### src/rtl/inv_sub_bytes_iter_pkg.sv
// Shared types and constants for the AES-128 inverse byte-substitution engine.
// Holds the State/Word types, FSM encoding, the inverse S-box table and the
// legality check for the lane-count parameter.
package inv_sub_bytes_iter_pkg;

  typedef logic [7:0]       byte_t;
  typedef logic [31:0]      word_t;
  // Word w of a state sits at bits [32*w +: 32].
  typedef word_t [3:0]      state_t;

  typedef enum logic [1:0] {
    ST_IDLE = 2'd0,
    ST_BUSY = 2'd1,
    ST_DONE = 2'd2
  } fsm_e;

  localparam int WORDS = 4;

  // AES inverse S-box, indexed by the substituted byte value.
  localparam byte_t INV_SBOX [256] = '{
    8'h52, 8'h09, 8'h6a, 8'hd5, 8'h30, 8'h36, 8'ha5, 8'h38, 8'hbf, 8'h40, 8'ha3, 8'h9e, 8'h81, 8'hf3, 8'hd7, 8'hfb,
    8'h7c, 8'he3, 8'h39, 8'h82, 8'h9b, 8'h2f, 8'hff, 8'h87, 8'h34, 8'h8e, 8'h43, 8'h44, 8'hc4, 8'hde, 8'he9, 8'hcb,
    8'h54, 8'h7b, 8'h94, 8'h32, 8'ha6, 8'hc2, 8'h23, 8'h3d, 8'hee, 8'h4c, 8'h95, 8'h0b, 8'h42, 8'hfa, 8'hc3, 8'h4e,
    8'h08, 8'h2e, 8'ha1, 8'h66, 8'h28, 8'hd9, 8'h24, 8'hb2, 8'h76, 8'h5b, 8'ha2, 8'h49, 8'h6d, 8'h8b, 8'hd1, 8'h25,
    8'h72, 8'hf8, 8'hf6, 8'h64, 8'h86, 8'h68, 8'h98, 8'h16, 8'hd4, 8'ha4, 8'h5c, 8'hcc, 8'h5d, 8'h65, 8'hb6, 8'h92,
    8'h6c, 8'h70, 8'h48, 8'h50, 8'hfd, 8'hed, 8'hb9, 8'hda, 8'h5e, 8'h15, 8'h46, 8'h57, 8'ha7, 8'h8d, 8'h9d, 8'h84,
    8'h90, 8'hd8, 8'hab, 8'h00, 8'h8c, 8'hbc, 8'hd3, 8'h0a, 8'hf7, 8'he4, 8'h58, 8'h05, 8'hb8, 8'hb3, 8'h45, 8'h06,
    8'hd0, 8'h2c, 8'h1e, 8'h8f, 8'hca, 8'h3f, 8'h0f, 8'h02, 8'hc1, 8'haf, 8'hbd, 8'h03, 8'h01, 8'h13, 8'h8a, 8'h6b,
    8'h3a, 8'h91, 8'h11, 8'h41, 8'h4f, 8'h67, 8'hdc, 8'hea, 8'h97, 8'hf2, 8'hcf, 8'hce, 8'hf0, 8'hb4, 8'he6, 8'h73,
    8'h96, 8'hac, 8'h74, 8'h22, 8'he7, 8'had, 8'h35, 8'h85, 8'he2, 8'hf9, 8'h37, 8'he8, 8'h1c, 8'h75, 8'hdf, 8'h6e,
    8'h47, 8'hf1, 8'h1a, 8'h71, 8'h1d, 8'h29, 8'hc5, 8'h89, 8'h6f, 8'hb7, 8'h62, 8'h0e, 8'haa, 8'h18, 8'hbe, 8'h1b,
    8'hfc, 8'h56, 8'h3e, 8'h4b, 8'hc6, 8'hd2, 8'h79, 8'h20, 8'h9a, 8'hdb, 8'hc0, 8'hfe, 8'h78, 8'hcd, 8'h5a, 8'hf4,
    8'h1f, 8'hdd, 8'ha8, 8'h33, 8'h88, 8'h07, 8'hc7, 8'h31, 8'hb1, 8'h12, 8'h10, 8'h59, 8'h27, 8'h80, 8'hec, 8'h5f,
    8'h60, 8'h51, 8'h7f, 8'ha9, 8'h19, 8'hb5, 8'h4a, 8'h0d, 8'h2d, 8'he5, 8'h7a, 8'h9f, 8'h93, 8'hc9, 8'h9c, 8'hef,
    8'ha0, 8'he0, 8'h3b, 8'h4d, 8'hae, 8'h2a, 8'hf5, 8'hb0, 8'hc8, 8'heb, 8'hbb, 8'h3c, 8'h83, 8'h53, 8'h99, 8'h61,
    8'h17, 8'h2b, 8'h04, 8'h7e, 8'hba, 8'h77, 8'hd6, 8'h26, 8'he1, 8'h69, 8'h14, 8'h63, 8'h55, 8'h21, 8'h0c, 8'h7d
  };

  // Lane counts must divide the four state words evenly.
  function automatic bit lanes_legal(input int lanes);
    return (lanes == 1) || (lanes == 2) || (lanes == 4);
  endfunction

endpackage

### src/rtl/inv_sub_word.sv
// Inverse S-box substitution of one 32-bit word (four independent byte lookups).
// Latency: purely combinational.
// Backpressure: none; output follows input.
module inv_sub_word
  import inv_sub_bytes_iter_pkg::*;
(
  input  word_t i_word,
  output word_t o_word
);

  for (genvar b = 0; b < 4; b++) begin : g_byte
    assign o_word[8*b +: 8] = INV_SBOX[i_word[8*b +: 8]];
  end

endmodule

### src/rtl/inv_sub_bytes_iter.sv
// Iterative InvSubBytes: substitutes LANES words per cycle in place in a state register.
// Latency: accept edge, then 4/LANES BUSY cycles, then DONE holds the result.
// Backpressure: one state in flight; input ready only in IDLE, DONE stalls until OutReady_SI.
module inv_sub_bytes_iter
  import inv_sub_bytes_iter_pkg::*;
#(
  parameter int LANES = 1
) (
  input  logic   Clk_CI,
  input  logic   Rst_RI,
  input  state_t In_DI,
  input  logic   InValid_SI,
  output logic   InReady_SO,
  output state_t Out_DO,
  output logic   OutValid_SO,
  input  logic   OutReady_SI,
  output logic   Busy_SO
);

  localparam int N  = WORDS / LANES;
  localparam int CW = (N > 1) ? $clog2(N) : 1;

  generate
    if (!lanes_legal(LANES)) begin : g_bad_lanes
      $error("inv_sub_bytes_iter: LANES must be 1, 2 or 4");
    end
  endgenerate

  fsm_e            r_fsm;
  fsm_e            w_fsm_nxt;
  logic [CW-1:0]   r_cnt;
  state_t          r_state;

  logic [1:0]      w_base;
  logic            w_last;
  logic            w_accept;
  logic [1:0]      w_idx [LANES];
  word_t           w_sub [LANES];

  // First word handled this cycle; lanes cover consecutive words from here.
  assign w_base   = 2'(r_cnt * LANES);
  assign w_last   = (r_cnt == CW'(N - 1));
  assign w_accept = (r_fsm == ST_IDLE) && InValid_SI;

  for (genvar g = 0; g < LANES; g++) begin : g_lane
    assign w_idx[g] = w_base + 2'(g);
    inv_sub_word u_inv_sub_word (
      .i_word (r_state[w_idx[g]]),
      .o_word (w_sub[g])
    );
  end

  // FSM state register.
  always_ff @(posedge Clk_CI or posedge Rst_RI) begin
    if (Rst_RI) r_fsm <= ST_IDLE;
    else        r_fsm <= w_fsm_nxt;
  end

  // Next-state decode and handshake outputs.
  always_comb begin
    w_fsm_nxt   = r_fsm;
    InReady_SO  = 1'b0;
    OutValid_SO = 1'b0;
    Busy_SO     = 1'b0;
    case (r_fsm)
      ST_IDLE: begin
        InReady_SO = 1'b1;
        if (InValid_SI) w_fsm_nxt = ST_BUSY;
      end
      ST_BUSY: begin
        Busy_SO = 1'b1;
        if (w_last) w_fsm_nxt = ST_DONE;
      end
      ST_DONE: begin
        OutValid_SO = 1'b1;
        if (OutReady_SI) w_fsm_nxt = ST_IDLE;
      end
      default: w_fsm_nxt = ST_IDLE;
    endcase
  end

  // Word-group counter: cleared on accept, wraps after the last group.
  always_ff @(posedge Clk_CI or posedge Rst_RI) begin
    if (Rst_RI) begin
      r_cnt <= '0;
    end else if (w_accept) begin
      r_cnt <= '0;
    end else if (r_fsm == ST_BUSY) begin
      r_cnt <= w_last ? '0 : r_cnt + 1'b1;
    end
  end

  // State register: capture on accept, then overwrite the current words in place.
  always_ff @(posedge Clk_CI or posedge Rst_RI) begin
    if (Rst_RI) begin
      r_state <= '0;
    end else if (w_accept) begin
      r_state <= In_DI;
    end else if (r_fsm == ST_BUSY) begin
      for (int g = 0; g < LANES; g++) begin
        r_state[w_idx[g]] <= w_sub[g];
      end
    end
  end

  assign Out_DO = r_state;

endmodule

### config.mk
export PLATFORM = ihp-sg13g2
export DESIGN_NAME = inv_sub_bytes_iter
export DESIGN_NICKNAME = d
export VERILOG_FILES = /design/src/rtl/inv_sub_bytes_iter_pkg.sv /design/src/rtl/inv_sub_word.sv /design/src/rtl/inv_sub_bytes_iter.sv
export SDC_FILE = /design/constraint.sdc
export NUM_CORES = 1
export LEC_CHECK = 0
export ABC_AREA = 1
export ABC_CLOCK_PERIOD_IN_PS = 3300
export BUFFER_PORTS_ARGS = -buffer_cell sg13g2_buf_2
export CAP_MARGIN = 20
export CELL_PAD_IN_SITES_DETAIL_PLACEMENT = 1
export CELL_PAD_IN_SITES_GLOBAL_PLACEMENT = 2
export CORE_UTILIZATION = 36
export CTS_BUF_LIST = sg13g2_buf_4 sg13g2_buf_8
export DETAILED_ROUTE_END_ITERATION = 8
export GPL_TIMING_DRIVEN = 0
export PLACE_DENSITY_LB_ADDON = 0.3
export SYNTH_ARGS = -nofsm -noshare
export SYNTH_HDL_FRONTEND = slang
export SYNTH_SLANG_ARGS = --single-unit
### constraint.sdc
create_clock -name Clk_CI -period 3.3 [get_ports Clk_CI]
set_input_delay 0.495 -clock Clk_CI [delete_from_list [all_inputs] [get_ports Clk_CI]]
set_output_delay 0.495 -clock Clk_CI [all_outputs]
set_load 0.02 [all_outputs]
# After elaboration in Yosys (flattened, before gate mapping)
# Memory sizes are Yosys's and may differ from the RTL's.
# Cells that the tools add are included.
# classes
add_sub_neg,1
mul,0
div_mod_pow,0
order_cmp,6
n_eq_ne,6
shifts,0
mux,25
n_bitwise,4
reduce_logical,5
# op_table
op,count
2-to-1 mux 128 bit,2
bitwise mux 128 bit,1
binary-select mux 32 bit (select 2 bit),1
demux 32 bit (select 2 bit),1
2-to-1 mux 32 bit,2
2-to-1 mux 8 bit,8
"greater-or-equal comparator 9 bit, second input constant",4
inverter 8 -> 9 bit,4
2-to-1 mux 2 bit,6
"inequality test 2 bit, second input constant",3
one-hot mux 2 bit (3 select lines),1
"== test 2 bit, second input constant",2
"< comparator 2 x 3 -> 1 bit, second input constant",1
2-to-1 mux 1 bit,3
AND reduction 3 bit,1
"adder 2 x 1 -> 2 bit, second input constant",1
"== test 2 x 1 -> 1 bit, second input constant",1
"greater-or-equal comparator 2 x 1 -> 1 bit, second input constant",1
logical AND 1 bit,2
logical NOT 2 bit,1
nonzero test 2 bit,1
# word_totals
reg_bits,132
latchBits,0
mem_bits_rw,0
romBits,8192
inputBits,132
output_inout_bits,131
word_cells,57
n_memories,4
# mem_list
memory,words,word_bits,rd,rd_clocked_by_memory_dff,wr,line,rtl
(name not given),256,8,1,0,0,inv_sub_word.sv:12,assign o_word[8*b +: 8] = INV_SBOX[i_word[8*b +: 8]];
(name not given),256,8,1,0,0,inv_sub_word.sv:12,
(name not given),256,8,1,0,0,inv_sub_word.sv:12,
(name not given),256,8,1,0,0,inv_sub_word.sv:12,

# Depth between registers and ports, before layout
# depth
depth_word,9
ltp_mapped,24
depth_no_buf,20

# Hierarchy
# A second synthesis with hierarchy kept.
# hier_totals
hier_cells,3524
area_unflattened_um2,37384.7
# modules_own_cells
mod,instances,cells_per_inst,area_each_um2,seq_area_each_um2
inv_sub_word,1,2315,21639.9,0.0
inv_sub_bytes_iter,1,1209,15744.8,6466.5

# Least setup slack after synthesis
# No wires, ideal clock.
# synth_path
path_type,register to register
startpoint,reg r_cnt[1]
endpoint,reg r_state (netlist bit Out_DO[102])
setup_ns,0.121
arrival_ns,1.677
t_required_ns,3.179
slack_ns,1.502
path_stages_with_launch,21
path_buffers,6
synth_period_minus_slack_ns,1.798
cell_sequence,dfrbpq_1 -> buf_16 -> inv_16 -> nand2_2 -> buf_8 -> buf_16 -> o21ai_1 -> nor2_2 -> buf_8 -> nor2_2 -> inv_8 -> nand3_1 -> buf_8 -> nand2b_2 -> nand3_1 -> nand2_1 -> nand3_1 -> nand3_1 -> buf_4 -> nand3_1 -> a21oi_2
# synth_between
elab_chain_len,9
word_cells_on_any_way,14
cone_classes,2 x order compare; 9 x mux; 1 x bitwise; 1 x reduce/logical; 1 x memory
# synth_rtl
item,line,rtl
"start, declared",inv_sub_bytes_iter.sv:31,logic [CW-1:0] r_cnt;
"start signal, assigned",inv_sub_bytes_iter.sv:89,r_cnt <= w_last ? '0 : r_cnt + 1'b1;
binary-select mux 32 bit (select 2 bit),inv_sub_bytes_iter.sv:48,".i_word (r_state[w_idx[g]]),"
2-to-1 mux 32 bit (implied by the code),inv_sub_bytes_iter.sv:48,
inverter 8 -> 9 bit (implied by the code),inv_sub_word.sv:12,
memory (256 x 8 bit),--,
2-to-1 mux 8 bit (implied by the code) (2 in a row),inv_sub_word.sv:12,
bitwise mux 128 bit (*),inv_sub_bytes_iter.sv:101,r_state[w_idx[g]] <= w_sub[g];
2-to-1 mux 128 bit (*),inv_sub_bytes_iter.sv:99,end else if (r_fsm == ST_BUSY) begin
2-to-1 mux 128 bit (*),inv_sub_bytes_iter.sv:97,end else if (w_accept) begin
"end signal, assigned",inv_sub_bytes_iter.sv:98,r_state <= In_DI;
"end signal, assigned by index",inv_sub_bytes_iter.sv:101,
"end, declared",inv_sub_bytes_iter.sv:32,state_t r_state;
# Every way passes the cells marked *; elsewhere a longest branch is shown, timed or not. The select of a mux whose other input is x is not followed.
# A chain may end at the register's enable or synchronous reset.

# Worst setup path in the final report
# layout_path
startpoint,reg r_cnt[0]
endpoint,reg r_state (netlist bit Out_DO[76])
# Same word-level chain as after synthesis.

==> summary.md <==
| Metric | Value |
|---|---|
| Skew final | 0.01075 ns |
| Worst R2R Setup Slack | 0.09 ns |
| DR WL Metal3 | 77480 microns |
| Placed Cells | 3802 |
| Area growth, synth to finish | 15.77% |
| Final Util | 42.28% |
| Critical path arrival | 3.41 ns |
| Netlist cell types | 31 |
| Routability congestion estimate | 0.6741 |
| Setup crit start kind | flip-flop |
| Synth top area cells | dfrbpq_1, nand2_1, a21oi_1, nand3_1, nor2_1 |
| Routed WL per cell | 45.42 microns |
| Initial Util | 36.52% |
| Total grt overflow | 0 |
| Worst relative slew slack | 77.09% |
| Die Wd | 345.1 microns |
| Min-delay src | Out_DO[33] |
| Achievable frequency | 311.5 MHz |
| Max-cap viol count | 0 |
| TritonCTS clock tree | done |
| Worst Tran Pin Value | 0.5745 ns |
| WHS Path Cells | 2 |
| Clk Latency, worst-skew pair | 0.33 ns |
| Hold Crit Endpoint | Out_DO[33] |
| HPWL Detailed | 145600 microns |
| Max Slew Vio Count | 0 |
| HP Class | flip-flop to flip-flop |
| Diode count | 0 |
| Detailed Routing Iterations Pass 1 | 5 |
| Vias/cell | 7.269 |
| Iter 0 DRT Violations | 3323 |
| Status | finished, violations left |
| Pin count of the biggest net entering global routing | 17 |
| Endpoints failing hold | 0 |
| Tap cell count | 0 |
| CP endpoint kind | flip-flop |
| Nets | 3992 |
| Num ports | 263 |
| Count leader, synth | nand2_1 |
| Period utilization | 97.28% |
| Post-DRT Antenna Nets | 0 |
| Total number of yosys warnings | 1 |
| Cts hold-fix bufs | 0 |
| Max-fanout violation count | 1 |
| Drt drc | 0 |
| Share of cells above drive strength 1 | 22.40% |
| Synth top area share | 18.68% |
| Post-route cell area | 40080 sq um |
| H-tree levels | 5 |
| Post-synthesis register bit count | 132 |
| Vias in the first global route | 27030 |
| Area after DPL | 38690 sq um |
| Total GRT Usage | 18.72% |
| TritonCTS Buffers | 49 |
| Sequential element share of the synthesized area | 18.68% |
| Root buf cell | buf_8 |
| Violated checks | max-fanout violations |
| Total nets after synthesis | 3439 |
| Vias | 28070 |
| Endpoints failing setup | 0 |
| DRT Wirelength | 175400 microns |
| Critical Path Fanout Max | 8 |
| Reg-to-reg endpoint | Out_DO[76] |
| Clock-pin slew on the worst setup and hold paths | 0.03 ns |
| Sink Count | 132 |
| Worst Setup Path Type | flip-flop to flip-flop |
| Crit path time final | 3.210 ns |
| Largest area contributor in the netlist | dfrbpq_1 |
| I/O Buffers | 262 |
| Reg-to-reg startpoint | r_cnt[0] |
| Synth Instances | 3307 |
| Worst-case clock buffer depth | 3 |
| Syn avg cell area | 10.47 sq um |
| Reg2Reg Depth | 25 |
| Metal2 wire length | 71890 microns |
| Worst setup path startpoint | r_cnt[0] |
| Std cell rows | 81 |
| Total core area | 94790 sq um |
| Die height | 345.1 microns |
| Mapped cell area | 34620 sq um |
| Synth top cells by count | nand2_1, a21oi_1, nor2_1 |
| Metal4 wire length | 23400 microns |
| Post-Layout Cell Count | 3862 |
| Post-synth top flop | dfrbpq_1 |
| Initial antenna violation count | 0 |
| Die area | 119100 sq um |
| Required time of the critical path | 3.50 ns |
| First-pass GRT wire length | 241600 microns |
==> flip-flops by register name, indices dropped and copies added, names as in the netlist <==
signal / cells
r_cnt: 2
r_fsm: 2
Out_DO: 128
==> cell type report <==
cell class	count	area (sq um)
plain buffers	276	3877
fillers	7677	54710
multi-input cells	2724	23150
repair buffers	502	4269
clock inverters	4	21.77
inverters	175	1136
flip-flops and latches	132	6467
clock buffers	49	1156
==> cells in the final DEF (no fill, tap or decap), types with 8 or more instances in the layout <==
| master | count |
|---|---|
| nor3_1 | 32 |
| a21oi_2 | 23 |
| buf_1 | 256 |
| nor2b_1 | 22 |
| dfrbpq_1 | 132 |
| inv_1 | 137 |
| buf_2 | 379 |
| a22oi_1 | 33 |
| buf_8 | 114 |
| nor2_1 | 413 |
| buf_4 | 72 |
| nand3_1 | 346 |
| a21oi_1 | 527 |
| nor2_2 | 70 |
| and3_1 | 8 |
| inv_2 | 31 |
| o21ai_1 | 160 |
| nand3b_1 | 19 |
| nand2_1 | 858 |
| nand2_2 | 154 |
| nand2b_1 | 38 |
==> stage by stage <==
step	setup TNS [ns]	setup slack (ns)	hold slack, ns
2_1_floorplan	0	0.3414	0.3479
3_3_place_gp	-102.88	-0.8588	0.3052
3_5_place_dp	-64.89	-0.8900	0.3108
4_1_cts	0	0.007487	0.3188
5_1_grt	-0.05885	-0.02904	0.3316
6_report	0	0.08964	0.3193
==> cells by family (layout without fill, tap and decap cells) <==
| family | after synthesis | in the layout | synth area share (%) |
|---|---|---|---|
| buffers and inverters | 451 | 1006 | 14.48 |
| AOI/OAI and AO/OA | 749 | 749 | 20.23 |
| DFF | 132 | 132 | 18.68 |
| and+or+nand+nor | 1975 | 1975 | 46.62 |
==> routing by layer <==
metal   GRT usage, %  part of all wire (%)
Metal5        0.2980                   1.5
Metal4         3.896                    13
Metal3         30.31                    44
Metal2         41.67                    41
==> critical path, stage by stage (launching register included) <==
cell	delay, ns
dfrbpq_1	0.20
buf_16	0.09
buf_2	0.14
nor2_2	0.09
buf_8	0.11
buf_16	0.08
buf_4	0.15
buf_16	0.10
buf_4	0.13
buf_4	0.14
buf_4	0.17
nand2_1	0.07
nand2_1	0.05
buf_2	0.13
inv_4	0.06
buf_2	0.15
buf_2	0.13
buf_2	0.15
buf_2	0.15
buf_1	0.19
a21oi_1	0.16
nand2b_1	0.08
nand3_1	0.05
nand2_1	0.13
nand3_1	0.09
a21oi_1	0.08
==> how the worst max path moves through the flow <==
stage	cells after the start	end	slack [ns]
floorplan	1	Out_DO[0]	0.34
global placement	2	Out_DO[117]	-0.86
detailed placement	25	Out_DO[33]	-0.89
CTS	25	Out_DO[96]	0.007
global route	26	Out_DO[13]	-0.03
finish	25	Out_DO[76]	0.09
==> repair_timing <==
| action | in CTS | in global routing |
|---|---|---|
| endpoints found under the setup margin | 128 | 125 |
| resized for setup | 25 | 37 |
| setup buffers | 1 | 6 |
| pin swaps | 1 | 6 |
| hold endpoints to repair | 0 | 0 |
Power is left out: the tool's default activity adds up to more than one toggle a clock period on the data nets, which glitch-free logic cannot reach.
